### config.mk
export PLATFORM = asap7
export DESIGN_NAME = prog_freq_divider
export DESIGN_NICKNAME = d
export VERILOG_FILES = /design/src/rtl/prog_freq_divider_pkg.sv /design/src/rtl/div_shadow_regs.sv /design/src/rtl/prog_freq_divider.sv
export SDC_FILE = /design/constraint.sdc
export NUM_CORES = 1
export LEC_CHECK = 0
export ABC_CLOCK_PERIOD_IN_PS = 310
export BUFFER_PORTS_ARGS = -buffer_cell BUFx2_ASAP7_75t_R
export CAP_MARGIN = 5
export CORE_ASPECT_RATIO = 0.7
export CORE_MARGIN = 1
export CORE_UTILIZATION = 55
export CORNER = BC
export DETAILED_ROUTE_END_ITERATION = 16
export PLACE_DENSITY_LB_ADDON = 0.15
export SYNTH_ARGS = -nofsm -noshare
export SYNTH_HDL_FRONTEND = slang
export SYNTH_SLANG_ARGS = --single-unit
export TNS_END_PERCENT = 50
### constraint.sdc
# times in ps, capacitances in fF
create_clock -name clk -period 310 [get_ports clk]
set_input_delay 0 -clock clk [delete_from_list [all_inputs] [get_ports clk]]
set_output_delay 0 -clock clk [all_outputs]
set_load 1 [all_outputs]
### src/rtl/prog_freq_divider_pkg.sv
// rtl/prog_freq_divider_pkg.sv - mode encodings shared by the function-generator blocks
package prog_freq_divider_pkg;

    typedef enum logic [1:0] {
        MODE_TOGGLE = 2'd0,
        MODE_PULSE  = 2'd1,
        MODE_PWM    = 2'd2,
        MODE_RSVD   = 2'd3
    } mode_t;

endpackage

### src/rtl/div_shadow_regs.sv
// rtl/div_shadow_regs.sv - shadow settings, load validation, ack/err and pending flag
module div_shadow_regs
    import prog_freq_divider_pkg::*;
#(
    parameter int WIDTH       = 16,
    parameter int DEFAULT_DIV = 10
) (
    input  logic             clk,
    input  logic             rst,
    input  logic [WIDTH-1:0] div_in,
    input  logic [WIDTH-1:0] duty_in,
    input  logic [1:0]       mode_in,
    input  logic             div_load,
    input  logic             apply,
    output logic [WIDTH-1:0] sh_div,
    output logic [WIDTH-1:0] sh_duty,
    output mode_t            sh_mode,
    output logic             div_ack,
    output logic             div_err,
    output logic             pending
);

    logic load_ok;

    assign load_ok = div_load && (div_in != '0) && (mode_in != 2'd3);

    always_ff @(posedge clk) begin
        if (rst) begin
            sh_div  <= WIDTH'(DEFAULT_DIV);
            sh_duty <= WIDTH'(DEFAULT_DIV / 2);
            sh_mode <= MODE_TOGGLE;
            div_ack <= 1'b0;
            div_err <= 1'b0;
            pending <= 1'b0;
        end else begin
            div_ack <= load_ok;
            div_err <= div_load && !load_ok;
            // A new request outranks a coincident apply: the active side has
            // already taken the old shadow values, the new ones wait a period.
            if (load_ok) begin
                sh_div  <= div_in;
                sh_duty <= duty_in;
                sh_mode <= mode_t'(mode_in);
                pending <= 1'b1;
            end else if (apply) begin
                pending <= 1'b0;
            end
        end
    end

endmodule

### src/rtl/prog_freq_divider.sv
// rtl/prog_freq_divider.sv - programmable divider with toggle, pulse and PWM outputs
module prog_freq_divider
    import prog_freq_divider_pkg::*;
#(
    parameter int WIDTH       = 16,
    parameter int DEFAULT_DIV = 10
) (
    input  logic             clk,
    input  logic             rst,
    input  logic             ena,
    input  logic [WIDTH-1:0] div_in,
    input  logic [WIDTH-1:0] duty_in,
    input  logic [1:0]       mode_in,
    input  logic             div_load,
    output logic             div_ack,
    output logic             div_err,
    output logic             pending,
    output logic             tick,
    output logic             q
);

    logic [WIDTH-1:0] count;
    logic [WIDTH-1:0] n_act;
    logic [WIDTH-1:0] d_act;
    mode_t            mode_act;
    logic [WIDTH-1:0] sh_div;
    logic [WIDTH-1:0] sh_duty;
    mode_t            sh_mode;
    logic             wrap;
    logic             apply;
    logic             mode_change;

    assign wrap        = ena && (count == n_act - WIDTH'(1));
    assign apply       = wrap && pending;
    assign mode_change = apply && (sh_mode != mode_act);

    div_shadow_regs #(
        .WIDTH       (WIDTH),
        .DEFAULT_DIV (DEFAULT_DIV)
    ) u_shadow (
        .clk      (clk),
        .rst      (rst),
        .div_in   (div_in),
        .duty_in  (duty_in),
        .mode_in  (mode_in),
        .div_load (div_load),
        .apply    (apply),
        .sh_div   (sh_div),
        .sh_duty  (sh_duty),
        .sh_mode  (sh_mode),
        .div_ack  (div_ack),
        .div_err  (div_err),
        .pending  (pending)
    );

    always_ff @(posedge clk) begin
        if (rst) begin
            count    <= '0;
            tick     <= 1'b0;
            q        <= 1'b0;
            n_act    <= WIDTH'(DEFAULT_DIV);
            d_act    <= WIDTH'(DEFAULT_DIV / 2);
            mode_act <= MODE_TOGGLE;
        end else begin
            tick <= wrap;
            if (ena) begin
                count <= wrap ? '0 : count + WIDTH'(1);
            end
            if (apply) begin
                n_act    <= sh_div;
                d_act    <= sh_duty;
                mode_act <= sh_mode;
            end
            // The output restarts low whenever a new mode takes over.
            if (mode_change) begin
                q <= 1'b0;
            end else begin
                case (mode_act)
                    MODE_TOGGLE: if (wrap) q <= ~q;
                    MODE_PULSE:  q <= wrap;
                    MODE_PWM:    if (ena) q <= (count < d_act);
                    default:     q <= 1'b0;
                endcase
            end
        end
    end

endmodule

### Word level (Yosys, flattened, before mapping)

Index checks and enable logic that the tools add are counted.

* register bits: 89
* input bits: 38
* output and inout port bits: 5
* word-level logic and storage cells: 41

* add/sub/neg operators: 2
* order comparisons: 1
* equality and inequality tests: 7
* muxes and demuxes: 6
* bitwise logic cells: 1
* reductions and logical operators: 12

Operators with widths (number)
* $add A16 B1 Y16 const B: 1
* $eq A16 B16 Y1: 1
* $lt A16 B16 Y1: 1
* $mux W16: 1
* $reduce_bool A16 Y1: 1
* $sub A16 B1 Y16 const B: 1
* $logic_and A1 B1 Y1: 6
* $ne A2 B2 Y1 const B: 3
* $mux W1: 4
* $pmux W1 S3: 1
* $eq A2 B1 Y1 const B: 1
* $eq A2 B2 Y1 const B: 1
* $logic_not A2 Y1: 1
* $ne A2 B2 Y1: 1
* $reduce_and A2 Y1: 1
* $reduce_bool A2 Y1: 1
* $reduce_or A2 Y1: 1
* $logic_not A1 Y1: 1
* $not A1 Y1: 1

### Depth between registers and ports, before layout

Gate-level depths: netlist of run 1.

* depth after elaboration: 6
* mapped depth: 12
* depth with buffers taken out: 8

### Modules after synthesis

Synthesis of run 1 repeated with hierarchy kept, for this count alone.

* cells, all modules: 552
* area, all modules: 73.250 sq um

By module, submodules not included
* prog_freq_divider: instances 1, cells an instance 341, area an instance 46.248 sq um
* div_shadow_regs: instances 1, cells an instance 211, area an instance 27.002 sq um

### Worst setup path before layout of run 1

Ideal clock, no wire load.

* kind: register -> register
* from: reg n_act[4]
* to: reg n_act[3]
* setup time: 14.7 ps
* data arrival time: 273.7 ps
* required time: 295.3 ps
* setup slack: 21.7 ps
* cell stages (with the launch flop): 13
* path buffers: 4
* period minus slack after synthesis: 288.3 ps
* cells stage by stage: DFFHQNx1 -> BUFx6f -> AND4x1 -> BUFx3 -> AND5x2 -> NOR3x1 -> OR3x1 -> OR5x1 -> BUFx6f -> BUFx12f -> AND2x2 -> AO21x1 -> NAND2x1

* cells in the longest elaborated chain, start to end: 4

Ends and longest elaborated chain
* start, declared: line prog_freq_divider.sv:23 `logic [WIDTH-1:0] n_act;`
* start signal, assigned: line prog_freq_divider.sv:61 `n_act <= WIDTH'(DEFAULT_DIV);`
* start signal, assigned: line prog_freq_divider.sv:70 `n_act <= sh_div;`
* $sub A16 B1 Y16: line prog_freq_divider.sv:33 `assign wrap = ena && (count == n_act - WIDTH'(1));`
* $eq A16 B16 Y1: line prog_freq_divider.sv:33
* $logic_and A1 B1 Y1: line prog_freq_divider.sv:33
* $logic_and A1 B1 Y1: line prog_freq_divider.sv:34 `assign apply = wrap && pending;`

No other way between the ends.
A chain may end at the register's enable or synchronous reset.

### Worst setup path after layout of run 1

* from: reg n_act[1]
* to: reg d_act[14]

* cells in the longest elaborated chain, start to end: 4

Ends and longest elaborated chain
* $sub A16 B1 Y16: line prog_freq_divider.sv:33
* $eq A16 B16 Y1: line prog_freq_divider.sv:33
* $logic_and A1 B1 Y1: line prog_freq_divider.sv:33
* $logic_and A1 B1 Y1: line prog_freq_divider.sv:34
* end signal, assigned: line prog_freq_divider.sv:62 `d_act <= WIDTH'(DEFAULT_DIV / 2);`
* end signal, assigned: line prog_freq_divider.sv:71 `d_act <= sh_duty;`
* end, declared: line prog_freq_divider.sv:24 `logic [WIDTH-1:0] d_act;`

No other way between the ends.

==> impl_metrics.tcl, run 1 <==
set metrics [dict create \
    initial_core_util_pct 57.3 \
    syn_nets 549 \
    synth_ff_type "DFFHQNx1" \
    grt_max_degree 33 \
    wl_um 1390 \
    rrSetupSlack_ps 4 \
    port-buffer-count 42 \
    syn_area_um2 67.0 \
    synth_xor_area_share_pct 7.42 \
    final_core_util_pct 71.2 \
    cts_buffers 9 \
    synth_compound_area_share_pct 18.8 \
    yosysSeqAreaShare_pct 38.7 \
    async_reset_ff_share_pct 0 \
    fillers 570 \
    synthTopCellsByArea "DFFHQNx1 39%, OA211x2 11%, NAND2x1 11%" \
    fp-row-count 33 \
    synth.avg_cell_area_um2 0.131 \
    cts_root_buf "BUFx4" \
    coreArea_um2 117 \
    yosys-top-cells-count "89 x DFFHQNx1, 84 x NAND2x1, 64 x OA211x2" \
    synth_comb_area_leader "simple AND/OR/NAND/NOR gates" \
    die_width_um 15.2 \
    drc 0 \
    syn_inst 511 \
    p_leak_uw 0.0573 \
    max_freq_mhz 3270 \
    worstMarginPinSlew_ps 72.8 \
    ys_ff_latch 89 \
    die_y_um 11.2 \
    syn_to_final_growth_pct 24.3 \
    yosys_warnings 1 \
    synth_top_area_cell "DFFHQNx1" \
    fin_crit_ps 306 \
    grt_overflow_total 0 \
    insertion_delay_ps 49 \
    drv_cap 0 \
    reg2reg_depth 10 \
    final_layout_size_suffix_gt1_share_pct 49.8 \
    routedWlPerCell_um 1.84 \
    critPathCaptureType "register" \
    worstSetupPathType "reg2reg" \
    hold_violations 0 \
    crit_end "d_act[14]" \
    drtAntennaViolNets 0 \
    cts_tree "built" \
    relSlewSlack_pct 77.2 \
    critPathRequiredTime_ps 351 \
    cts_max_level 3 \
    r2r-end "d_act[14]" \
    vias_per_cell 6.84 \
    cts_resized 0 \
    routabilityCongestion 0.574 \
    vias 5161 \
    ios 43 \
    ir_worst_vdd_mv 3.12 \
    finalClockSkew_ps 3.67 \
    synth_simple_gate_area_share_pct 26.1 \
    drt_iter0_drc 113 \
    slew_viol_final 0 \
    fin_crit_sh_pct 98.6 \
    cts.sinks 89 \
    pwr_density_cell_mw_per_mm2 10300 \
    synth_top_cell_area_share_pct 38.7 \
    yosysUniqueCellTypes 35 \
    grt_pass1_wl_um 2250 \
    synth_most_common_cell "DFFHQNx1" \
    rsz0062_at_grt "false" \
    outcome "finished, final reports clean" \
    final-setup-viol-count 0 \
    cp-startpoint "n_act[1]" \
    antenna_cells 0 \
    final-seq-area_um2 26.0 \
    synthAdderAreaFrac_pct 1.17 \
    drt_pre_antenna_iters 2 \
    die_area_um2 171 \
    cts_max_path_buffers 2 \
    final.setup.tns_ps 0 \
    reg2reg_from "n_act[1]" \
    final_nets 722 \
    hold_class "in2reg" \
    grt_usage_pct 10.2 \
    crit_fanout 26 \
    clkTransAtPathRegs_ps 22 \
    cp-start-kind "register" \
    grt_pass1_vias 4877 \
    multi_input_area_um2 35.9 \
    cp.arrival_ps 347 \
    dp_hpwl_um 942 \
]
metal layers:
layer	part of all wire (%)	track usage, %	wire length [um]
M7	0	0	0
M4	11	3.72	147
M5	1.7	2.06	24
M3	45	19.3	625
M6	0	0	0
M2	43	25.0	593
flip-flops by register name, summed over array words and instances, names as in the netlist:
| signal | flops |
|---|---|
| n_act | 16 |
| u_shadow.sh_duty | 16 |
| mode_act | 2 |
| tick | 1 |
| u_shadow.sh_mode | 2 |
| u_shadow.pending | 1 |
| u_shadow.div_err | 1 |
| count | 16 |
| q | 1 |
| d_act | 16 |
| u_shadow.sh_div | 16 |
| u_shadow.div_ack | 1 |
power by group:
part / switching [uW] / leakage (uW) / internal (uW)
sequential: 10.9 / 0.0142 / 445
combinational: 43.7 / 0.0415 / 63.2
clock: 166 / 0.00156 / 127
total: 221 / 0.0573 / 636
worst max-delay path, stage by stage (launching register included):
cell and delay [ps]:
DFFHQNx1 42, AND4x1 26, BUFx6f 19, AND5x2 41, NOR3x1 19, OR3x1 22
OR5x1 39, BUFx6f 21, BUFx3 26, NAND2x1 8, OA211x2 21
timing repair:
item	CTS	global route
hold buffers	115	1
setup endpoints to repair	0	0
endpoints found under the hold margin	40	1
setup buffers	0	0
how the worst min path moves through the flow:
stage / startpoint / depth (start not counted) / slack, ps / to
detailed placement: div_load / 2 / 14 / u_shadow.div_err
CTS: div_in[3] / 5 / 0.4 / u_shadow.sh_div[3]
floorplan: rst / 1 / -2 / u_shadow.div_ack
global route: ena / 5 / 0.2 / count[0]
global placement: div_load / 2 / 14 / u_shadow.div_err
finish: ena / 5 / 2 / count[0]
metrics by stage:
step / worst slack (ps) / std cells / hold WS [ps] / total power [uW] / cell area (um^2)
after floorplan: 21.7 / 511 / -2.13 / 524 / 67.0
after global placement: 14.2 / 623 / 13.8 / 542 / 72.5
after detailed placement: 10.9 / 623 / 14.0 / 543 / 72.5
after CTS: 13.4 / 754 / 0.379 / 857 / 83.2
after global routing: 3.27 / 755 / 0.216 / 878 / 83.3
final: 4.43 / 755 / 2.00 / 857 / 83.3
final cells by class:
cell class,count,area share (%)
Inverter,58,3.10
Clock buffer,11,1.66
Tap cell,66,2.31
Clock inverter,5,1.14
Multi-Input combinational cell,335,43.1
Timing Repair Buffer,191,17.6
Sequential cell,89,31.2
logic make-up (layout without fill, tap and decap cells):
| family | after synthesis | in the layout |
|---|---|---|
| buffers and inverters | 87 | 265 |
| adder cells (fa/ha/maj) | 6 | 6 |
| AND/OR/NAND/NOR | 188 | 188 |
| flip-flops | 89 | 89 |
| AO/OA/AOI/OAI | 110 | 110 |
| XOR/XNOR | 31 | 31 |
cells in the final DEF, fill, tap and decap left out, types with 3 or more instances in the layout:
cell type and n:
AND2x2 16, AND3x1 25, AND4x1 12, AO21x1 19, AO221x1 3, AOI211x1 3
BUFx2 158, BUFx3 29, BUFx4 9, BUFx6f 4, DFFHQNx1 89, INVx1 57
MAJx2 6, NAND2x1 84, NAND3x1 3, NOR2x1 6, OA211x2 64, OA21x2 4
OAI21x1 9, OR2x2 11, OR3x1 14, OR4x1 6, OR5x1 8, XNOR2x2 25
XOR2x2 6
(Power assumes the default switching activity.)
==> run 2: changes to the inputs <==
HOLD_SLACK_MARGIN = 5.0   (was unset)
==> impl_metrics.tcl, run 2 (synthesis gave the netlist of run 1 again) <==
set metrics [dict create \
    critPathRequiredTime_ps 352 \
    final-setup-viol-count 0 \
    rsz0062_at_grt "false" \
    outcome "finished, final reports clean" \
    worstSetupPathType "reg2reg" \
    p_leak_uw 0.0582 \
    slew_viol_final 0 \
    final_common_cell "BUFx2" \
    die_y_um 11.2 \
    pre_cts_ws_ps 10.9 \
    grt_usage_pct 10.4 \
    final_layout_size_suffix_gt1_share_pct 51.2 \
    cts_buffers 9 \
    cts_root_buf "BUFx4" \
    grt_pass1_wl_um 2260 \
    cpMaxStageDelayCell "DFFHQNx1" \
    final_cell_mix "178 x BUFx2, 89 x DFFHQNx1, 84 x NAND2x1, 64 x OA211x2, 57 x INVx1" \
    path_cells "AND4x1 -> BUFx6f -> AND5x2 -> NOR3x1 -> OR3x1 -> OR5x1 -> BUFx6f -> BUFx3 -> NAND2x1 -> OA211x2" \
    drtAntennaViolNets 0 \
    grt_pass1_vias 4989 \
    die_width_um 15.2 \
    drt_pre_antenna_iters 4 \
    fp-row-count 33 \
    finalInstanceArea_um2 84.8 \
    cts_max_level 3 \
    post_dp_cell_area_um2 72.5 \
    max_freq_mhz 3290 \
    port-buffer-count 42 \
    setup_ws_ps 6.01 \
    critPathMaxStageDelay_ps 42 \
    routabilityCongestion 0.574 \
    crit_family "simple AND/OR/NAND/NOR gates" \
    cpMostUsedCell "BUFx6f" \
    insertion_delay_ps 50 \
    pwr_density_cell_mw_per_mm2 10200 \
    grt_overflow_total 0 \
    drt_iter0_drc 98 \
    relSlewSlack_pct 76.4 \
    final.setup.tns_ps 0 \
    cp.buffers_inverters 3 \
    crit_fanout 26 \
    fin_crit_ps 304 \
    cp.arrival_ps 346 \
    vias 5341 \
    worstMarginPinSlew_ps 75.6 \
    hold_violations 0 \
    drv_cap 0 \
    cts_max_path_buffers 2 \
    finalClockSkew_ps 3.84 \
    routedWlPerCell_um 1.83 \
    final_nets 742 \
    critPathCaptureType "register" \
    dp_hpwl_um 942 \
    final_core_util_pct 72.5 \
    wl_m3_um 647 \
    drt-m2-wl_um 599 \
    ios 43 \
    die_area_um2 171 \
    cts.sinks 89 \
    cp-start-kind "register" \
    grt_max_degree 33 \
    cts_setup_buffers 0 \
    ir_worst_vdd_mv 3.15 \
    antenna_cells 0 \
    drc 0 \
    vias_per_cell 6.89 \
    rrSetupSlack_ps 6 \
    fin_crit_sh_pct 98.1 \
    coreArea_um2 117 \
    initial_core_util_pct 57.3 \
    routed-wl-m4_um 142 \
    clkTransAtPathRegs_ps 23 \
    syn_to_final_growth_pct 26.5 \
    cts_tree "built" \
    wl_um 1420 \
    hold_class "in2reg" \
]
run 2: timing repair:
| item | 4_1_cts | 5_1_grt |
|---|---|---|
| gates resized for setup | 0 | 0 |
| hold buffers | 129 | 7 |
| setup endpoints to repair | 0 | 0 |
| hold endpoints to repair | 41 | 7 |
run 2: power by group:
| part | switching [uW] | internal (uW) |
|---|---|---|
| Sequential | 11.0 | 445 |
| Clock | 166 | 127 |
| Combinational | 45.4 | 67.5 |
| Total | 222 | 640 |
run 2: final cells by class:
type	count	area, um^2
clock inverters	5	0.948
inverters	58	2.58
repair buffers	211	16.1
flip-flops and latches	89	26.0
multi-input cells	335	35.9
fillers	538	32.2
clock buffers	11	1.39
well taps	66	1.92
run 2: final timing paths:
path                         to               start  depth (start not counted)
min          u_shadow.sh_div[7]           div_in[7]                          5
max reg2reg           d_act[14]            n_act[1]                         10
min reg2reg            n_act[1]  u_shadow.sh_div[1]                          2
max                   d_act[14]            n_act[1]                         10
run 2: through the flow:
stage | total power (uW) | std cells | hold slack (ps)
after floorplan | 524 | 511 | -2.13
after detailed placement | 543 | 623 | 14.0
after global placement | 542 | 623 | 13.8
after global routing | 883 | 775 | 5.24
final | 863 | 775 | 6.88
after CTS | 861 | 768 | 3.66
run 2: layer usage:
| layer | GRT usage [%] | vias to the layer above | share of wire (%) |
|---|---|---|---|
| M1 | - | 2142 | - |
| M2 | 25.2 | 2867 | 42 |
| M3 | 19.7 | 302 | 46 |
| M4 | 3.53 | 30 | 10 |
| M5 | 2.18 | 0 | 2.0 |
| M6 | 0 | 0 | 0 |
| M7 | 0 | - | 0 |
run 2: worst min-delay path, stage by stage:
cell     delay (ps)
BUFx2            11
BUFx2            13
BUFx2            12
OA211x2          20
BUFx2            13
==> run 3: changes to the inputs <==
CORE_ASPECT_RATIO = 0.75   (was 0.7)
==> impl_metrics.tcl, run 3 (synthesis gave the netlist of run 1 again) <==
set metrics [dict create \
    outcome "finished, final reports clean" \
    fin_crit_sh_pct 96.9 \
    final_layout_size_suffix_gt1_share_pct 51.1 \
    drt_pre_antenna_iters 4 \
    grt_usage_pct 10.5 \
    pwr_density_cell_mw_per_mm2 10300 \
    worstMarginPinSlew_ps 93.7 \
    hold_class "in2reg" \
    grt_overflow_total 0 \
    hold_start "div_in[10]" \
    coreArea_um2 120 \
    fin_hold_ws_ps 5.80 \
    insertion_delay_ps 50 \
    cts_setup_buffers 0 \
    drt_iter0_drc 83 \
    die_area_um2 170 \
    final_common_cell "BUFx2" \
    hold_violations 0 \
    ir_worst_vdd_mv 2.96 \
    final_cell_mix "180 x BUFx2, 89 x DFFHQNx1, 84 x NAND2x1, 64 x OA211x2, 57 x INVx1" \
    critPathRequiredTime_ps 351 \
    seqPwrFrac_pct 52.6 \
    hold-path-cell-count 5 \
    reg2reg_depth 10 \
    drt-m2-wl_um 605 \
    reg2reg_from "n_act[0]" \
    p_leak_uw 0.0575 \
    grt_pass1_vias 5000 \
    final_nets 738 \
    holdPathEnd "u_shadow.sh_div[10]" \
    wl_m3_um 687 \
    grt_max_degree 41 \
    antenna_cells 0 \
    r2r-end "d_act[7]" \
    combPwrFrac_pct 12.9 \
    cp-start-kind "register" \
    cts.sinks 89 \
    finalClockSkew_ps 4.15 \
    cts_root_buf "BUFx4" \
    relSlewSlack_pct 70.7 \
    vias_per_cell 6.79 \
    p_int_uw 643 \
    clkTransAtPathRegs_ps 23 \
    vias 5265 \
    crit_fanout 23 \
    critPathCaptureType "register" \
    port-buffer-count 42 \
    routedWlPerCell_um 1.86 \
    routed-wl-m4_um 123 \
    rrSetupSlack_ps 10 \
    cts_max_level 3 \
    initial_core_util_pct 55.9 \
    switchingPower_uw 225 \
    cp.arrival_ps 342 \
    final-setup-viol-count 0 \
    dp_hpwl_um 962 \
    die_y_um 11.6 \
    cts_buffers 9 \
    drv_cap 0 \
    drc 0 \
    wl_um 1450 \
    die_width_um 14.7 \
    grt_pass1_wl_um 2310 \
    p_clk_share_pct 34.5 \
    worstSetupPathType "reg2reg" \
    routabilityCongestion 0.560 \
    p_sw_share_pct 26.0 \
    rsz0062_at_grt "false" \
    cts_tree "built" \
    slew_viol_final 0 \
    ios 43 \
    fp-row-count 35 \
    max_freq_mhz 3330 \
    cts_max_path_buffers 2 \
    fin_crit_ps 300 \
    final.setup.tns_ps 0 \
    drtAntennaViolNets 0 \
    syn_to_final_growth_pct 26.1 \
]
## run 3: worst max-delay path by stage
stage          startpoint  endpoint  slack, ps  depth (start not counted)
2_1_floorplan    n_act[4]  n_act[3]         22                         12
3_3_place_gp     n_act[0]  d_act[4]         14                         10
3_5_place_dp     n_act[0]  d_act[7]         10                         10
4_1_cts          n_act[0]  d_act[7]         10                         10
5_1_grt          n_act[0]  d_act[9]          4                         10
6_report         n_act[0]  d_act[7]         10                         10
## run 3: metrics by stage
step / area [um^2] / std cells / power, uW / util (%) / worst slack, ps
after global placement: 72.1 / 622 / 542 / 60.1 / 14.1
after global routing: 84.5 / 775 / 888 / 70.5 / 3.61
final: 84.5 / 775 / 868 / 70.5 / 9.52
after detailed placement: 72.1 / 622 / 542 / 60.1 / 9.78
after CTS: 83.8 / 766 / 865 / 69.9 / 10.2
after floorplan: 67.0 / 511 / 524 / - / 21.7
## run 3: what timing repair did
item / 4_1_cts / 5_1_grt
hold buffers: 128 / 9
setup endpoints to repair: 0 / 6
endpoints found under the hold margin: 45 / 9
resized for setup: 0 / 1
## run 3: metal layers
layer / part of all wire [%] / GRT usage [%]
M2: 42 / 25.7
M3: 48 / 20.4
M4: 8.5 / 3.09
M5: 1.9 / 2.21
M6: 0 / 0
M7: 0 / 0
## run 3: cell type report
| type | count | area, um^2 |
|---|---|---|
| clock buffer | 11 | 1.43 |
| clock inverter | 5 | 0.933 |
| fill | 537 | 35.4 |
| inverter | 58 | 2.58 |
| multi-input combinational | 335 | 35.9 |
| sequential | 89 | 26.0 |
| tap | 70 | 2.04 |
| timing repair buffer | 207 | 15.7 |
## run 3: worst max-delay path, stage by stage (launching register included)
cell and delay, ps:
DFFHQNx1 46, AND4x2 39, BUFx6f 20, AOI21x1 9, OR4x1 31, AO32x1 25
OR5x1 35, BUFx6f 23, BUFx6f 24, NAND2x1 10, OA211x2 20
## run 3: power by group through the flow
stage / clock (uW) / sequential, uW / combinational [uW]
global placement: 0 / 474 / 68.0
CTS: 302 / 456 / 107
detailed placement: 0 / 474 / 68.8
global route: 313 / 457 / 117
finish: 300 / 457 / 112
floorplan: 0 / 472 / 51.8
